===== config.mk =====
export PLATFORM = ihp-sg13g2
export DESIGN_NAME = alu_sequencer_flat
export DESIGN_NICKNAME = d
export VERILOG_FILES = /design/src/rtl/alu_sequencer_if.sv /design/src/rtl/alu_sequencer.sv /design/src/flat_wrapper.sv
export SDC_FILE = /design/constraint.sdc
export NUM_CORES = 1
export LEC_CHECK = 0
export ABC_AREA = 0
export ABC_CLOCK_PERIOD_IN_PS = 1280
export BUFFER_PORTS_ARGS = -buffer_cell sg13g2_buf_2
export CAP_MARGIN = 20
export CORE_ASPECT_RATIO = 0.6
export CORE_UTILIZATION = 53
export DETAILED_ROUTE_END_ITERATION = 7
export PLACE_DENSITY = 0.81
export SETUP_SLACK_MARGIN = 0.02
export SLEW_MARGIN = 20
export SYNTH_ARGS = -nofsm -noshare
export SYNTH_HDL_FRONTEND = slang
export SYNTH_SLANG_ARGS = --single-unit

===== constraint.sdc =====
create_clock -name clk -period 1.28 [get_ports clk]
set_input_delay 0.256 -clock clk [delete_from_list [all_inputs] [get_ports clk]]
set_output_delay 0.256 -clock clk [all_outputs]
set_load 0.02 [all_outputs]

===== src/rtl/alu_sequencer_if.sv =====
// -----------------------------------------------------------------------------
// alu_sequencer_if
//   Bundles the instruction-loader side, the ALU side and the status outputs
//   of the ALU sequencer.
//   Signals:
//     instr_valid/instruction/operand_a_in/operand_b_in  loader -> sequencer
//     alu_result/alu_flags                               ALU -> sequencer
//     alu_op/alu_a/alu_b/alu_start                       sequencer -> ALU
//     result/flags/result_valid/illegal_op/overrun/busy  sequencer status
//   Modports:
//     slave  : the sequencer itself
//     master : the environment (loader + ALU) driving the sequencer
// -----------------------------------------------------------------------------
interface alu_sequencer_if #(
  parameter int WIDTH = 8
);
  logic             instr_valid;
  logic [3:0]       instruction;
  logic [WIDTH-1:0] operand_a_in;
  logic [WIDTH-1:0] operand_b_in;
  logic [WIDTH-1:0] alu_result;
  logic [3:0]       alu_flags;
  logic [3:0]       alu_op;
  logic [WIDTH-1:0] alu_a;
  logic [WIDTH-1:0] alu_b;
  logic             alu_start;
  logic [WIDTH-1:0] result;
  logic [3:0]       flags;
  logic             result_valid;
  logic             illegal_op;
  logic             overrun;
  logic             busy;

  modport slave (
    input  instr_valid, instruction, operand_a_in, operand_b_in,
    input  alu_result, alu_flags,
    output alu_op, alu_a, alu_b, alu_start,
    output result, flags, result_valid, illegal_op, overrun, busy
  );

  modport master (
    output instr_valid, instruction, operand_a_in, operand_b_in,
    output alu_result, alu_flags,
    input  alu_op, alu_a, alu_b, alu_start,
    input  result, flags, result_valid, illegal_op, overrun, busy
  );
endinterface


===== src/rtl/alu_sequencer.sv =====
// -----------------------------------------------------------------------------
// alu_sequencer
//   Accepts an opcode plus two operands, decodes it, issues it to a
//   fixed-latency ALU, captures the ALU result/flags and pulses completion.
//   One pending slot lets the loader queue the next instruction while the
//   current one is in flight; a further instruction is dropped and flagged
//   with the sticky overrun bit. Opcodes 4'hC..4'hF are rejected.
//   Ports:
//     clk          rising-edge clock
//     reset_all_n  asynchronous active-low reset, clears everything
//     reset_instr  synchronous abort of active and pending work
//     bus          alu_sequencer_if.slave (loader, ALU and status signals)
// -----------------------------------------------------------------------------
module alu_sequencer #(
  parameter int WIDTH       = 8,
  parameter int ALU_LATENCY = 2
) (
  input  logic              clk,
  input  logic              reset_all_n,
  input  logic              reset_instr,
  alu_sequencer_if.slave    bus
);

  typedef enum logic [2:0] {
    IDLE    = 3'd0,
    ISSUE   = 3'd1,
    WAIT    = 3'd2,
    CAPTURE = 3'd3,
    DONE    = 3'd4,
    ERROR   = 3'd5
  } state_t;

  localparam logic [3:0] LAT_M1 = 4'(ALU_LATENCY - 1);

  state_t           state_reg, state_next;
  logic [3:0]       op_reg, op_next;
  logic [WIDTH-1:0] a_reg, a_next;
  logic [WIDTH-1:0] b_reg, b_next;
  logic             pend_full_reg, pend_full_next;
  logic [3:0]       pend_op_reg, pend_op_next;
  logic [WIDTH-1:0] pend_a_reg, pend_a_next;
  logic [WIDTH-1:0] pend_b_reg, pend_b_next;
  logic [3:0]       cnt_reg, cnt_next;
  logic [WIDTH-1:0] result_reg, result_next;
  logic [3:0]       flags_reg, flags_next;
  logic             overrun_reg, overrun_next;
  logic             drain;

  function automatic logic is_legal(input logic [3:0] op);
    return op < 4'hC;
  endfunction

  always_ff @(posedge clk or negedge reset_all_n) begin
    if (!reset_all_n) begin
      state_reg     <= IDLE;
      op_reg        <= '0;
      a_reg         <= '0;
      b_reg         <= '0;
      pend_full_reg <= 1'b0;
      pend_op_reg   <= '0;
      pend_a_reg    <= '0;
      pend_b_reg    <= '0;
      cnt_reg       <= '0;
      result_reg    <= '0;
      flags_reg     <= '0;
      overrun_reg   <= 1'b0;
    end else begin
      state_reg     <= state_next;
      op_reg        <= op_next;
      a_reg         <= a_next;
      b_reg         <= b_next;
      pend_full_reg <= pend_full_next;
      pend_op_reg   <= pend_op_next;
      pend_a_reg    <= pend_a_next;
      pend_b_reg    <= pend_b_next;
      cnt_reg       <= cnt_next;
      result_reg    <= result_next;
      flags_reg     <= flags_next;
      overrun_reg   <= overrun_next;
    end
  end

  always_comb begin
    state_next     = state_reg;
    op_next        = op_reg;
    a_next         = a_reg;
    b_next         = b_reg;
    pend_full_next = pend_full_reg;
    pend_op_next   = pend_op_reg;
    pend_a_next    = pend_a_reg;
    pend_b_next    = pend_b_reg;
    cnt_next       = cnt_reg;
    result_next    = result_reg;
    flags_next     = flags_reg;
    overrun_next   = overrun_reg;
    drain          = 1'b0;

    if (reset_instr) begin
      // Abort wins over everything, including a same-cycle instr_valid.
      state_next     = IDLE;
      pend_full_next = 1'b0;
      cnt_next       = '0;
      overrun_next   = 1'b0;
    end else begin
      case (state_reg)
        IDLE: begin
          // A slot filled during the final DONE/ERROR cycle is drained here
          // so it can never be stranded behind an idle FSM.
          if (pend_full_reg) begin
            drain = 1'b1;
          end else if (bus.instr_valid) begin
            op_next    = bus.instruction;
            a_next     = bus.operand_a_in;
            b_next     = bus.operand_b_in;
            state_next = is_legal(bus.instruction) ? ISSUE : ERROR;
          end
        end
        ISSUE: begin
          cnt_next   = LAT_M1;
          state_next = (ALU_LATENCY == 1) ? CAPTURE : WAIT;
        end
        WAIT: begin
          cnt_next = cnt_reg - 4'd1;
          // The counter reaches 0 on this edge, so CAPTURE lands on T+latency.
          if (cnt_reg == 4'd1) begin
            state_next = CAPTURE;
          end
        end
        CAPTURE: begin
          result_next = bus.alu_result;
          flags_next  = bus.alu_flags;
          state_next  = DONE;
        end
        DONE, ERROR: begin
          if (pend_full_reg) begin
            drain = 1'b1;
          end else begin
            state_next = IDLE;
          end
        end
        default: state_next = IDLE;
      endcase

      if (drain) begin
        op_next        = pend_op_reg;
        a_next         = pend_a_reg;
        b_next         = pend_b_reg;
        pend_full_next = 1'b0;
        state_next     = is_legal(pend_op_reg) ? ISSUE : ERROR;
      end

      // Anything not taken straight into the active registers goes to the
      // pending slot; a slot being drained this edge can be refilled.
      if (bus.instr_valid && !(state_reg == IDLE && !pend_full_reg)) begin
        if (!pend_full_reg || drain) begin
          pend_op_next   = bus.instruction;
          pend_a_next    = bus.operand_a_in;
          pend_b_next    = bus.operand_b_in;
          pend_full_next = 1'b1;
        end else begin
          overrun_next = 1'b1;
        end
      end
    end
  end

  // Strobes are masked by reset_instr so an aborted op leaves no trace.
  assign bus.alu_start    = (state_reg == ISSUE) && !reset_instr;
  assign bus.result_valid = (state_reg == DONE) && !reset_instr;
  assign bus.illegal_op   = (state_reg == ERROR) && !reset_instr;
  assign bus.alu_op       = op_reg;
  assign bus.alu_a        = a_reg;
  assign bus.alu_b        = b_reg;
  assign bus.result       = result_reg;
  assign bus.flags        = flags_reg;
  assign bus.overrun      = overrun_reg;
  assign bus.busy         = (state_reg != IDLE) || pend_full_reg;

endmodule


===== src/flat_wrapper.sv =====
// flat-port wrapper written by rule: the top's interface ports become plain ports
module alu_sequencer_flat 
#(
  parameter int WIDTH       = 8,
  parameter int ALU_LATENCY = 2
)
  (clk, reset_all_n, reset_instr, bus_instr_valid, bus_instruction, bus_operand_a_in, bus_operand_b_in, bus_alu_result, bus_alu_flags, bus_alu_op, bus_alu_a, bus_alu_b, bus_alu_start, bus_result, bus_flags, bus_result_valid, bus_illegal_op, bus_overrun, bus_busy);
  alu_sequencer_if #(.WIDTH(WIDTH)) bus_i ();
  input  logic clk;
  input  logic reset_all_n;
  input  logic reset_instr;
  input wire logic [$bits(bus_i.instr_valid)-1:0] bus_instr_valid;
  input wire logic [$bits(bus_i.instruction)-1:0] bus_instruction;
  input wire logic [$bits(bus_i.operand_a_in)-1:0] bus_operand_a_in;
  input wire logic [$bits(bus_i.operand_b_in)-1:0] bus_operand_b_in;
  input wire logic [$bits(bus_i.alu_result)-1:0] bus_alu_result;
  input wire logic [$bits(bus_i.alu_flags)-1:0] bus_alu_flags;
  output wire logic [$bits(bus_i.alu_op)-1:0] bus_alu_op;
  output wire logic [$bits(bus_i.alu_a)-1:0] bus_alu_a;
  output wire logic [$bits(bus_i.alu_b)-1:0] bus_alu_b;
  output wire logic [$bits(bus_i.alu_start)-1:0] bus_alu_start;
  output wire logic [$bits(bus_i.result)-1:0] bus_result;
  output wire logic [$bits(bus_i.flags)-1:0] bus_flags;
  output wire logic [$bits(bus_i.result_valid)-1:0] bus_result_valid;
  output wire logic [$bits(bus_i.illegal_op)-1:0] bus_illegal_op;
  output wire logic [$bits(bus_i.overrun)-1:0] bus_overrun;
  output wire logic [$bits(bus_i.busy)-1:0] bus_busy;
  assign bus_i.instr_valid = bus_instr_valid;
  assign bus_i.instruction = bus_instruction;
  assign bus_i.operand_a_in = bus_operand_a_in;
  assign bus_i.operand_b_in = bus_operand_b_in;
  assign bus_i.alu_result = bus_alu_result;
  assign bus_i.alu_flags = bus_alu_flags;
  assign bus_alu_op = bus_i.alu_op;
  assign bus_alu_a = bus_i.alu_a;
  assign bus_alu_b = bus_i.alu_b;
  assign bus_alu_start = bus_i.alu_start;
  assign bus_result = bus_i.result;
  assign bus_flags = bus_i.flags;
  assign bus_result_valid = bus_i.result_valid;
  assign bus_illegal_op = bus_i.illegal_op;
  assign bus_overrun = bus_i.overrun;
  assign bus_busy = bus_i.busy;
  alu_sequencer #(.WIDTH(WIDTH), .ALU_LATENCY(ALU_LATENCY)) u_core (.clk(clk), .reset_all_n(reset_all_n), .reset_instr(reset_instr), .bus(bus_i));
endmodule

# Word level (Yosys, flattened, before mapping)
# Cells that the tools add are included.
# Widths: inputs -> output; s select.
[classes]
addsub = 1
magnitude_cmp = 2
eq_ne = 12
muxes = 33
bitwise_logic = 1
reduce_logical = 23
[ops]
columns = ["operator", "n"]
rows = [
  ["$mux 8", 8],
  ["$mux 3", 8],
  ["$mux 4", 5],
  ["$pmux 3 s5", 1],
  ["$mux 1", 10],
  ["$lt 4x4->1 const B", 2],
  ["$ne 4x4->1 const B", 2],
  ["$pmux 4 s2", 1],
  ["$reduce_and 4->1", 2],
  ["$eq 3x2->1 const B", 2],
  ["$eq 3x3->1 const B", 2],
  ["$reduce_bool 2->1", 3],
  ["$reduce_bool 3->1", 2],
  ["$logic_and 1x1->1", 5],
  ["$eq 4x1->1 const B", 1],
  ["$ne 2x2->1 const B", 2],
  ["$ne 4x2->1 const B", 1],
  ["$ne 4x3->1 const B", 1],
  ["$reduce_and 2->1", 2],
  ["$sub 4x1->4 const B", 1],
  ["$eq 3x1->1 const B", 1],
  ["$logic_not 1->1", 3],
  ["$logic_not 3->1", 1],
  ["$reduce_and 3->1", 1],
  ["other kinds (4)", 5],
]
[word_totals]
regBits = 61
input_bits = 36
out_inout_bits = 37

# Logic depth before layout (Yosys ltp)
# Gate-level depths: netlist of run 1.
[depth]
depth_word = 8
mapped_depth = 6
ltp_nobuf = 4

# Least setup slack after synthesis of run 1
# No wires, ideal clock.
[synth_timing]
path_kind = "flip-flop to flip-flop"
start = "register u_core.state_reg[0]"
end = "register u_core.pend_op_reg[2]"
setup_ps = 122
t_arrival_ps = 1015
path_slack_ps = 143
path_stages_with_launch = 7
path_buffers = 2
period_less_slack_ps = 1137
cell_sequence = "dfrbpq_1 buf_16 nor4_1 inv_1 nand4_1 buf_8 mux2_1"
[synth_between]
elab_chain_len = 6
word_cells_on_any_way = 11
[synth_rtl]
columns = ["item", "line_no", "source"]
rows = [
  ["from (decl)", "alu_sequencer.sv:35", "state_t state_reg, state_next;"],
  ["from (signal assigned)", "alu_sequencer.sv:68", "state_reg <= state_next;"],
  ["$eq 3x3->1 / $logic_not 3->1 (equally long branches)", "alu_sequencer.sv:105, alu_sequencer.sv:154", ""],
  ["$reduce_or 3->1 (no source line)", "-", ""],
  ["$mux 1", "-", ""],
  ["$mux 1", "alu_sequencer.sv:98", "if (reset_instr) begin"],
  ["$logic_or 1x1->1", "alu_sequencer.sv:155", "if (!pend_full_reg || drain) begin"],
  ["$reduce_and 3->1 (no source line) *", "-", ""],
  ["to (signal assigned)", "alu_sequencer.sv:73", "pend_op_reg <= pend_op_next;"],
  ["to (decl)", "alu_sequencer.sv:40", "logic [3:0] pend_op_reg, pend_op_next;"],
]
# Every way passes the cells marked *; elsewhere a longest branch is shown, timed or not. The select of a mux whose other input is x is not followed.
# A chain may end at the register's enable or synchronous reset.

# Final worst setup path of run 1
[layout_timing]
start = "register u_core.state_reg[2]"
end = "register u_core.pend_a_reg[6]"
[layout_between]
elab_chain_len = 6
word_cells_on_any_way = 11
[layout_rtl]
columns = ["item", "line_no", "source"]
rows = [
  ["$eq 3x3->1 / $logic_not 3->1 (equally long branches)", "alu_sequencer.sv:105, alu_sequencer.sv:154", ""],
  ["$reduce_or 3->1 (no source line)", "-", ""],
  ["$mux 1", "-", ""],
  ["$mux 1", "alu_sequencer.sv:98", ""],
  ["$logic_or 1x1->1", "alu_sequencer.sv:155", ""],
  ["$reduce_and 3->1 (no source line) *", "-", ""],
  ["to (signal assigned)", "alu_sequencer.sv:74", "pend_a_reg <= pend_a_next;"],
  ["to (decl)", "alu_sequencer.sv:41", "logic [WIDTH-1:0] pend_a_reg, pend_a_next;"],
]
# Marked as above.

==> results of run 1 <==
cell type report:
type	count	share of cell area, %
clock inverter	3	0.264
multi-input combinational	119	29.3
clock buffer	17	6.33
timing repair buffer	99	14.8
inverter	11	0.996
sequential	61	48.3
layout by cell type, fill, tap and decap left out:
master and count:
sg13g2_buf_2 81, sg13g2_mux2_1 73, sg13g2_dfrbpq_1 61, sg13g2_buf_8 16, sg13g2_inv_1 13, sg13g2_buf_1 11
sg13g2_buf_4 8, sg13g2_nor2_1 6, sg13g2_a21oi_1 6, sg13g2_nor3_1 4, sg13g2_nand2_1 3, sg13g2_o21ai_1 3
sg13g2_xor2_1 3, sg13g2_a221oi_1 3, sg13g2_nor3_2 2, sg13g2_or4_1 2, sg13g2_and2_1 2, sg13g2_nor2b_1 2
sg13g2_or2_1 1, sg13g2_inv_2 1, sg13g2_nand2_2 1, sg13g2_nor4_2 1, sg13g2_nor2b_2 1, sg13g2_nand4_1 1
sg13g2_nand2b_1 1, sg13g2_a21o_1 1, sg13g2_and3_1 1, sg13g2_nand3b_1 1, sg13g2_a22oi_1 1
cells by family (layout without fill, tap and decap cells):
| kind of cell | Yosys count | count (layout) |
|---|---|---|
| AO/OA/AOI/OAI | 14 | 14 |
| XOR/XNOR | 3 | 3 |
| buffers and inverters | 20 | 130 |
| flip-flops | 61 | 61 |
| multiplexers | 73 | 73 |
| AND/OR/NAND/NOR | 29 | 29 |
timing repair:
action	in CTS	in global routing
gates resized for setup	3	6
cloned	0	0
hold endpoints to repair	0	0
pin swaps	0	1
endpoints found under the setup margin	3	19
worst paths after layout:
kind	endpoint	slack (ns)	depth (start not counted)
min in group asynchronous	u_core.bus.alu_b[6]	0.18	1
worst max register to register	u_core.pend_a_reg[6]	0.08	6
worst max-delay path	u_core.pend_a_reg[6]	0.08	6
max in group asynchronous	u_core.pend_b_reg[1]	0.78	3
worst min register to register	u_core.bus.overrun	0.30	2
worst min-delay path	u_core.bus.overrun	0.12	2
power groups by stage:
| stage | logic (µW) | clock network (µW) | registers, µW |
|---|---|---|---|
| after floorplan | 1000 | 0 | 4310 |
| after global placement | 1840 | 0 | 4090 |
| after detailed placement | 1880 | 0 | 4100 |
| after CTS | 1900 | 1490 | 4080 |
| after global routing | 2050 | 1570 | 4160 |
| final | 1890 | 1460 | 4080 |
per-stage QoR:
step	power, µW	instances
6_report	7430	310
4_1_cts	7470	310
3_5_place_dp	5980	290
2_1_floorplan	5320	200
5_1_grt	7780	310
3_3_place_gp	5940	290
metal layers:
metal / up-vias / wire, µm / global-route usage, %
Metal1: 975 / - / -
Metal2: 861 / 4160 / 15.1
Metal3: 6 / 4580 / 13.3
Metal4: 2 / 22 / 0
Metal5: - / 21 / 0
==> out/qor.csv, run 1 <==
stage,metric,value,unit
synth,synthesized area,5020,µm²
min_path,class of the worst hold path,input port to register,
cts,"buffers from clock root to sink, at most",2,
final_layout,"Area growth, synth to finish",23.2,%
worst_setup_path,launch instance of the worst register-to-register path,u_core.state_reg[2],
pwr,fraction of power consumed by the clock network,19.6,%
drt,routed via count,1844,
cts,number of buffers created by CTS,17,
final_layout,# nets final,345,
synth,library cells used by synthesis,27,
pwr,total net switching power,1690,µW
worst_setup_path,cell type of the slowest stage on the worst timing path,sg13g2_dfrbpq_1,
synth,sequential share of the synthesized area,59.5,%
sta,fraction of the cycle the final worst path needs,93.6,%
drt,final routed wire length divided by cell count,28.4,µm
placement,hpwl dp,6780,µm
synth,Gate Count Post-Synth,200,
pwr,proportion of power drawn by combinational gates,25.5,%
sta,RSZ-0062 raised after global routing,true,
sta,final number of hold-violating endpoints,0,
synth,mux share of post-synthesis cell area,26.4,%
floorplanning,Die Y-Extent,110,µm
synth,"post-synthesis share of cell area spent on and, or, nand and nor gates",5.53,%
worst_setup_path,list of cells traversed by the critical path,"nor2b_2, o21ai_1, nand4_1, buf_2, buf_2, mux2_1",
placement,Port Buffer Count,72,
global_routing,pin count of the biggest net entering global routing,17,
floorplanning,initial core utilization,55.8,%
sta,highest clock rate,835,MHz
worst_setup_path,required time of the worst setup path,1.48,ns
run_status,violations in the final reports,fanout limit,
pwr,Pwr per Cell Area,1200,nW/µm²
cts,# Post-CTS Setup Buffers,0,
cts,quantity of hold-fixing buffers added after cts,0,
final_layout,filler cell count in the final layout,416,
pwr,leakage dissipation,0.222,µW
cts,clock latency on the worst-skew pair,0.33,ns
sta,post-route worst hold slack,0.120,ns
floorplanning,width of the die,161,µm
floorplanning,Core Area,9000,µm²
run_status,run status,finished with violations,
synth,Compound-Gate Fraction of Synth Area,2.96,%
global_routing,first-pass GRT wire length,13900,µm
worst_setup_path,Arrival @ worst endpoint,1.40,ns
synth,fraction of synthesized cell area taken by the top area cell type,59.5,%
sta,shortest clock period the worst path allows after layout,1.20,ns
pwr,internal cell power,5740,µW
final_layout,Final Cell Area,6190,µm²
global_routing,overflow left after global routing,0,
floorplanning,number of rows in the core area,19,
synth,number of synthesized register bits,61,
worst_setup_path,largest stage delay on the critical path,0.25,ns
cts,CTS tree,built,
drt,Pre-antenna DRT Iters,4,
pwr,proportion of power drawn by flip-flops and latches,54.9,%
worst_setup_path,largest delay contributor family on the critical path,buffers and inverters,
placement,worst setup timing slack at the placement stage,0.0811,ns
synth,Yosys warning total,1,
worst_setup_path,launching element of the worst setup path,u_core.state_reg[2],
final_layout,area of the multi-input gates,1820,µm²
floorplanning,number of tap cells inserted,0,
final_layout,share of post-route cells with drive strength above 1,35.8,%
synth,combinational family with the most area after synthesis,multiplexers,
floorplanning,area of the die,17700,µm²
cts,H-tree depth,4,
drt,DR iter-0 viols,109,
sta,normalized max-slew margin,89.8,%
final_layout,"Core Util, Final",68.8,%
cts,CTS Root Buffer Type,sg13g2_buf_4,
worst_setup_path,worst setup path category,register to register,
placement,standard cell area after detailed placement,5740,µm²
drt,via/cell ratio,5.95,
min_path,Worst Min Path Start,reset_instr,
synth,per-instance average area after synthesis,25.1,µm²
drt,residual antenna-violating net count after detailed routing,0,
placement,Routability Congestion,0.501,
global_routing,initial antenna violation count,0,
global_routing,vias in the first global route,2114,
sta,sum of negative setup slack,0,ns
sta,worst setup skew after layout,0.00378,ns
worst_setup_path,"Top cell by count, worst path",sg13g2_buf_2,
global_routing,Overall Global Routing Usage,7.05,%
worst_setup_path,critical path startpoint category,register,
worst_setup_path,CP max FO,8,
pwr,maximum VDD drop,10.5,mV
synth,synthesized netlist net count,236,
drt,Total Wirelength,8790,µm
sta,slew at the pin closest to its max-slew limit,0.256,ns
final_layout,ANT cells,0,
job,max-cap violation count,0,
synth,leading post-synthesis cells by instance count,"sg13g2_mux2_1, sg13g2_dfrbpq_1, sg13g2_inv_1",
cts,Sinks on Clock Net,61,
worst_setup_path,category of the worst setup path capture point,register,
synth,top cell type by total area after synthesis,sg13g2_dfrbpq_1,
synth,top-count cell post-synth,sg13g2_mux2_1,
sta,final setup violation count,0,
sta,max-fanout violation count,1,
sta,max-slew violation count,0,
sta,worst path setup slack after routing,0.0823,ns
floorplanning,number of ports placed on the die boundary,73,
drt,number of DRC violations after detailed routing,0,
cts,clock-pin slew on the worst setup and hold paths,0.03,ns
synth,leading register cell type out of synthesis,sg13g2_dfrbpq_1,
synth,synth top area cells,"sg13g2_dfrbpq_1, sg13g2_mux2_1, sg13g2_buf_8",
final_layout,Register Area,2990,µm²
worst_setup_path,Worst Path Buf+Inv,2,
pwr,switching fraction of total power,22.7,%
synth,post-synthesis xor/xnor area fraction,0.867,%
Note: power is estimated with default switching activity, not from simulation.
==> run 2, diff against run 1 <==
Settings changed: ABC_CLOCK_PERIOD_IN_PS 1280 to 1460, CORE_UTILIZATION 53 to 58, PLACE_DENSITY 0.81 to 0.87.
Clock period 1.28 ns to 1.46 ns, I/O delays scaled along.
==> out/qor.csv, run 2 (synthesis gave the netlist of run 1 again) <==
stage,metric,value,unit,change
floorplanning,Die Y-Extent,107,µm,-3.0%
final_layout,Register Area,2990,µm²,unchanged
placement,hpwl dp,6870,µm,+1.3%
global_routing,Overall Global Routing Usage,7.66,%,+0.61 points
cts,# Post-CTS Setup Buffers,0,,unchanged
final_layout,most frequent standard cell in the layout excluding fill and tap cells,sg13g2_buf_2,,
floorplanning,Core Area,8130,µm²,-9.6%
min_path,endpoint of the worst hold path,u_core.bus.result[5],,
run_status,violations in the final reports,fanout limit,,
cts,CTS tree,built,,
run_status,run status,finished with violations,,
worst_setup_path,category of the worst setup path capture point,output pin,,
sta,final number of hold-violating endpoints,0,,unchanged
global_routing,vias in the first global route,2110,,-0.19%
final_layout,filler cell count in the final layout,321,,-23%
drt,Metal4 layer wire length in the routed design,133,µm,+500%
worst_setup_path,Arrival @ worst endpoint,1.04,ns,-0.36 ns
drt,final routed wire length divided by cell count,28.1,µm,-0.87%
sta,highest clock rate,752,MHz,
min_path,class of the worst hold path,input port to register,,
pwr,overall power of the completed layout,6480,µW,-13%
drt,routed length on Metal2,4400,µm,+5.8%
pwr,leakage dissipation,0.177,µW,-20%
sta,shortest clock period the worst path allows after layout,1.33,ns,
worst_setup_path,largest stage delay on the critical path,0.20,ns,-0.05 ns
pwr,maximum VDD drop,6.07,mV,-42%
worst_setup_path,launch instance of the worst register-to-register path,u_core.pend_full_reg,,
drt,Total Wirelength,8660,µm,-1.5%
worst_setup_path,Critical R2R Capture,u_core.pend_a_reg[3],,
sta,sum of negative setup slack,0,ns,unchanged
worst_setup_path,required time of the worst setup path,1.17,ns,-0.31 ns
floorplanning,number of ports placed on the die boundary,73,,unchanged
worst_setup_path,r2r setup slk,0.16,ns,+0.08 ns
final_layout,"Area growth, synth to finish",21.8,%,
floorplanning,number of rows in the core area,18,,-1
final_layout,share of post-route cells with drive strength above 1,32.5,%,-3.3 points
sta,worst path setup slack after routing,0.129,ns,+0.0471 ns
sta,final setup violation count,0,,unchanged
drt,Pre-antenna DRT Iters,4,,unchanged
cts,clock-pin slew on the worst setup and hold paths,0.03,ns,about the same
drt,Metal3 wirelength from detailed routing,4120,µm,-10%
sta,slew at the pin closest to its max-slew limit,0.274,ns,+0.0171 ns
placement,standard cell area after detailed placement,5700,µm²,-0.76%
worst_setup_path,Worst Path Buf+Inv,2,,unchanged
cts,"buffers from clock root to sink, at most",2,,unchanged
sta,max-fanout violation count,1,,unchanged
sta,normalized max-slew margin,89.1,%,-0.68 points
sta,worst setup skew after layout,0.00276,ns,-0.00102 ns
job,max-cap violation count,0,,unchanged
min_path,Worst Min Path Start,bus_alu_result[5],,
worst_setup_path,worst setup path category,register to output pin,,
global_routing,pin count of the biggest net entering global routing,17,,unchanged
cts,H-tree depth,4,,unchanged
floorplanning,area of the die,16600,µm²,-6.4%
worst_setup_path,CP max FO,8,,unchanged
cts,quantity of hold-fixing buffers added after cts,0,,unchanged
final_layout,area of the multi-input gates,1790,µm²,-1.2%
floorplanning,initial core utilization,61.8,%,+5.9 points
cts,Sinks on Clock Net,61,,unchanged
worst_setup_path,largest delay contributor family on the critical path,buffers and inverters,,
worst_setup_path,cell type of the slowest stage on the worst timing path,sg13g2_dfrbpq_1,,
placement,Routability Congestion,0.513,,+2.4%
floorplanning,width of the die,155,µm,-3.4%
cts,number of buffers created by CTS,17,,unchanged
drt,routed via count,1814,,-1.6%
drt,DR iter-0 viols,93,,-15%
cts,CTS Root Buffer Type,sg13g2_buf_4,,
final_layout,# nets final,343,,-0.58%
worst_setup_path,critical path startpoint category,register,,
drt,via/cell ratio,5.89,,-0.99%
final_layout,ANT cells,0,,unchanged
global_routing,first-pass GRT wire length,13700,µm,-1.5%
global_routing,overflow left after global routing,0,,unchanged
sta,max-slew violation count,0,,unchanged
sta,RSZ-0062 raised after global routing,true,,
worst_setup_path,length in cells of the worst reg-to-reg path,6,,unchanged
drt,residual antenna-violating net count after detailed routing,0,,unchanged
global_routing,initial antenna violation count,0,,unchanged
final_layout,"top library cells by usage in the layout, fill and taps aside","sg13g2_buf_2, sg13g2_mux2_1, sg13g2_dfrbpq_1",,
final_layout,Final Cell Area,6120,µm²,-1.2%
sta,fraction of the cycle the final worst path needs,91.1,%,
placement,worst setup timing slack at the placement stage,0.103,ns,+0.0217 ns
drt,number of DRC violations after detailed routing,0,,unchanged
floorplanning,number of tap cells inserted,0,,unchanged
worst_setup_path,list of cells traversed by the critical path,"buf_1, nand2_1, nor2_1, buf_2",,
cts,"Gates resized, CTS repair",0,,-3
min_path,worst hold path depth,2,,unchanged
cts,clock latency on the worst-skew pair,0.33,ns,about the same
pwr,Pwr per Cell Area,1060,nW/µm²,-12%
placement,Port Buffer Count,72,,unchanged
[run 2: metal layers]
metal   GRT usage [%]  up-vias  part of all wire, %
Metal1              -      970                    -
Metal2           17.8      812                   51
Metal3           13.2       32                   48
Metal4          0.202        0                  1.5
Metal5              0        -                    0
[run 2: stage by stage]
step | hold WS (ns) | util [%] | std cells
floorplan | 0.296 | - | 200
global placement | 0.294 | 70.1 | 288
detailed placement | 0.300 | 70.1 | 288
CTS | 0.140 | 75.1 | 308
global route | 0.120 | 75.2 | 308
finish | 0.151 | 75.2 | 308
[run 2: final cells by class]
| type | count | share of cell area, % |
|---|---|---|
| clock buffers | 17 | 6.41 |
| clock inverters | 3 | 0.267 |
| inverters | 11 | 0.979 |
| multi-input cells | 119 | 29.3 |
| flip-flops and latches | 61 | 48.8 |
| repair buffers | 97 | 14.2 |
[run 2: worst max path at each step]
| stage | from | end | slack [ns] | cells after the start |
|---|---|---|---|---|
| after floorplan | u_core.state_reg[0] | u_core.pend_op_reg[2] | 0.32 | 6 |
| after global routing | u_core.state_reg[0] | bus_illegal_op | 0.009 | 4 |
| after global placement | reset_instr | u_core.bus.result[7] | 0.22 | 5 |
| after CTS | u_core.state_reg[1] | bus_alu_start | 0.07 | 5 |
| final | u_core.state_reg[0] | bus_alu_start | 0.13 | 4 |
| after detailed placement | u_core.pend_full_reg | u_core.pend_a_reg[3] | 0.10 | 6 |
[run 2: where the power goes]
group	internal (µW)	switching, µW
registers	3310	270
logic	870	752
clock network	829	457
==> run 3, diff against run 2 <==
Settings changed: CORE_ASPECT_RATIO 0.6 to unset, CORE_UTILIZATION 58 to 55, PLACE_DENSITY 0.87 to 0.83.
==> out/qor.csv, run 3 (synthesis gave the netlist of run 1 again) <==
stage,metric,value,unit,change
final_layout,"Core Util, Final",70.8,%,-4.4 points
final_layout,share of post-route cells with drive strength above 1,31.8,%,-0.65 points
worst_setup_path,list of cells traversed by the critical path,"nor4_1, inv_1, buf_2",,
floorplanning,number of tap cells inserted,0,,unchanged
worst_setup_path,required time of the worst setup path,1.17,ns,about the same
final_layout,"top library cells by usage in the layout, fill and taps aside","sg13g2_buf_2, sg13g2_mux2_1, sg13g2_dfrbpq_1",,
drt,number of DRC violations after detailed routing,0,,unchanged
drt,final routed wire length divided by cell count,27.4,µm,-2.6%
global_routing,first-pass GRT wire length,13000,µm,-4.8%
placement,Routability Congestion,0.529,,+3.1%
cts,# Post-CTS Setup Buffers,0,,unchanged
cts,CTS tree,built,,
drt,routed via count,1782,,-1.8%
drt,residual antenna-violating net count after detailed routing,0,,unchanged
worst_setup_path,critical path startpoint category,register,,
cts,CTS Root Buffer Type,sg13g2_buf_4,,
floorplanning,number of rows in the core area,24,,+6
sta,post-route worst hold slack,0.136,ns,-0.0144 ns
worst_setup_path,Arrival @ worst endpoint,0.99,ns,-0.05 ns
pwr,leakage dissipation,0.205,µW,+16%
sta,sum of negative setup slack,0,ns,unchanged
worst_setup_path,CP max FO,8,,unchanged
pwr,maximum VDD drop,7.29,mV,+20%
global_routing,overflow left after global routing,0,,unchanged
sta,shortest clock period the worst path allows after layout,1.28,ns,-0.0496 ns
worst_setup_path,launch instance of the worst register-to-register path,u_core.state_reg[1],,
drt,Total Wirelength,8430,µm,-2.6%
sta,highest clock rate,781,MHz,+3.9%
cts,clock latency on the worst-skew pair,0.33,ns,about the same
cts,H-tree depth,4,,unchanged
min_path,worst hold path depth,2,,unchanged
sta,final setup violation count,0,,unchanged
sta,worst setup skew after layout,0.00365,ns,+0.000891 ns
floorplanning,Core Area,8620,µm²,+6.0%
floorplanning,number of ports placed on the die boundary,73,,unchanged
final_layout,# nets final,343,,unchanged
final_layout,ANT cells,0,,unchanged
min_path,Worst Min Path Start,reset_instr,,
drt,via/cell ratio,5.79,,-1.8%
worst_setup_path,length in cells of the worst reg-to-reg path,5,,-1
sta,fraction of the cycle the final worst path needs,87.7,%,-3.4 points
drt,Pre-antenna DRT Iters,4,,unchanged
sta,final number of hold-violating endpoints,0,,unchanged
sta,max-fanout violation count,1,,unchanged
sta,RSZ-0062 raised after global routing,false,,
worst_setup_path,Critical R2R Capture,u_core.pend_b_reg[6],,
job,max-cap violation count,0,,unchanged
sta,slew at the pin closest to its max-slew limit,0.242,ns,-0.0319 ns
global_routing,initial antenna violation count,0,,unchanged
global_routing,pin count of the biggest net entering global routing,17,,unchanged
min_path,class of the worst hold path,input port to register,,
cts,clock-pin slew on the worst setup and hold paths,0.03,ns,about the same
drt,DR iter-0 viols,106,,+14%
placement,hpwl dp,6680,µm,-2.8%
worst_setup_path,r2r setup slk,0.28,ns,+0.12 ns
worst_setup_path,largest stage delay on the critical path,0.24,ns,+0.04 ns
cts,quantity of hold-fixing buffers added after cts,0,,unchanged
worst_setup_path,worst setup path category,register to output pin,,
cts,"buffers from clock root to sink, at most",2,,unchanged
pwr,Pwr per Cell Area,1060,nW/µm²,-0.19%
placement,Port Buffer Count,72,,unchanged
cts,Sinks on Clock Net,61,,unchanged
floorplanning,width of the die,131,µm,-16%
cts,number of buffers created by CTS,17,,unchanged
worst_setup_path,cell type of the slowest stage on the worst timing path,sg13g2_dfrbpq_1,,
run_status,violations in the final reports,fanout limit,,
floorplanning,initial core utilization,58.3,%,-3.5 points
global_routing,Overall Global Routing Usage,7.00,%,-0.66 points
sta,max-slew violation count,0,,unchanged
worst_setup_path,category of the worst setup path capture point,output pin,,
final_layout,most frequent standard cell in the layout excluding fill and tap cells,sg13g2_buf_2,,
global_routing,vias in the first global route,1949,,-7.6%
sta,normalized max-slew margin,90.4,%,+1.3 points
run_status,run status,finished with violations,,
cts,"Gates resized, CTS repair",0,,unchanged
floorplanning,Die Y-Extent,131,µm,+22%
floorplanning,area of the die,17000,µm²,+2.6%
min_path,endpoint of the worst hold path,u_core.bus.overrun,,
final_layout,"Area growth, synth to finish",21.5,%,
## run 3: through the flow
step	setup WS, ns	total power (µW)	std cells	cell area, µm²
2_1_floorplan	0.323	4660	200	5020
3_3_place_gp	0.226	5170	288	5700
3_5_place_dp	0.203	5220	288	5700
4_1_cts	0.173	6510	308	6100
5_1_grt	0.108	6730	308	6100
6_report	0.179	6460	308	6100
## run 3: final cells by class
cell class	count	area, µm²
clock buffer	17	392
clock inverter	3	16.3
fill	375	2520
inverter	11	59.9
multi-input combinational	119	1790
sequential	61	2990
timing repair buffer	97	853
## run 3: how the worst max path moves through the flow
stage,start,endpoint,cells past startpoint
after floorplan,u_core.state_reg[0],u_core.pend_op_reg[2],6
after global placement,reset_instr,u_core.bus.result[3],6
after detailed placement,reset_instr,u_core.bus.flags[3],6
after CTS,u_core.state_reg[0],bus_alu_start,4
after global routing,u_core.state_reg[0],bus_illegal_op,4
final,u_core.state_reg[1],bus_busy,3
## run 3: power breakdown
group / total (µW) / internal, µW / switching [µW]
sequential: 3580 / 3310 / 270
clock: 1280 / 830 / 454
combinational: 1600 / 864 / 733
total: 6460 / 5000 / 1460
## run 3: critical path, delay by kind of cell (launching register included)
family | cells | cell delay, ns
and+or+nand+nor | 1 | 0.22
buffers and inverters | 2 | 0.20
DFF | 1 | 0.24
## run 3: per-layer routing
| metal | vias to the layer above | wire (µm) | GRT usage (%) |
|---|---|---|---|
| Metal2 | 788 | 4830 | 18.9 |
| Metal5 | - | 0 | 0 |
| Metal1 | 974 | - | - |
| Metal4 | 0 | 115 | 0 |
| Metal3 | 20 | 3490 | 10.2 |
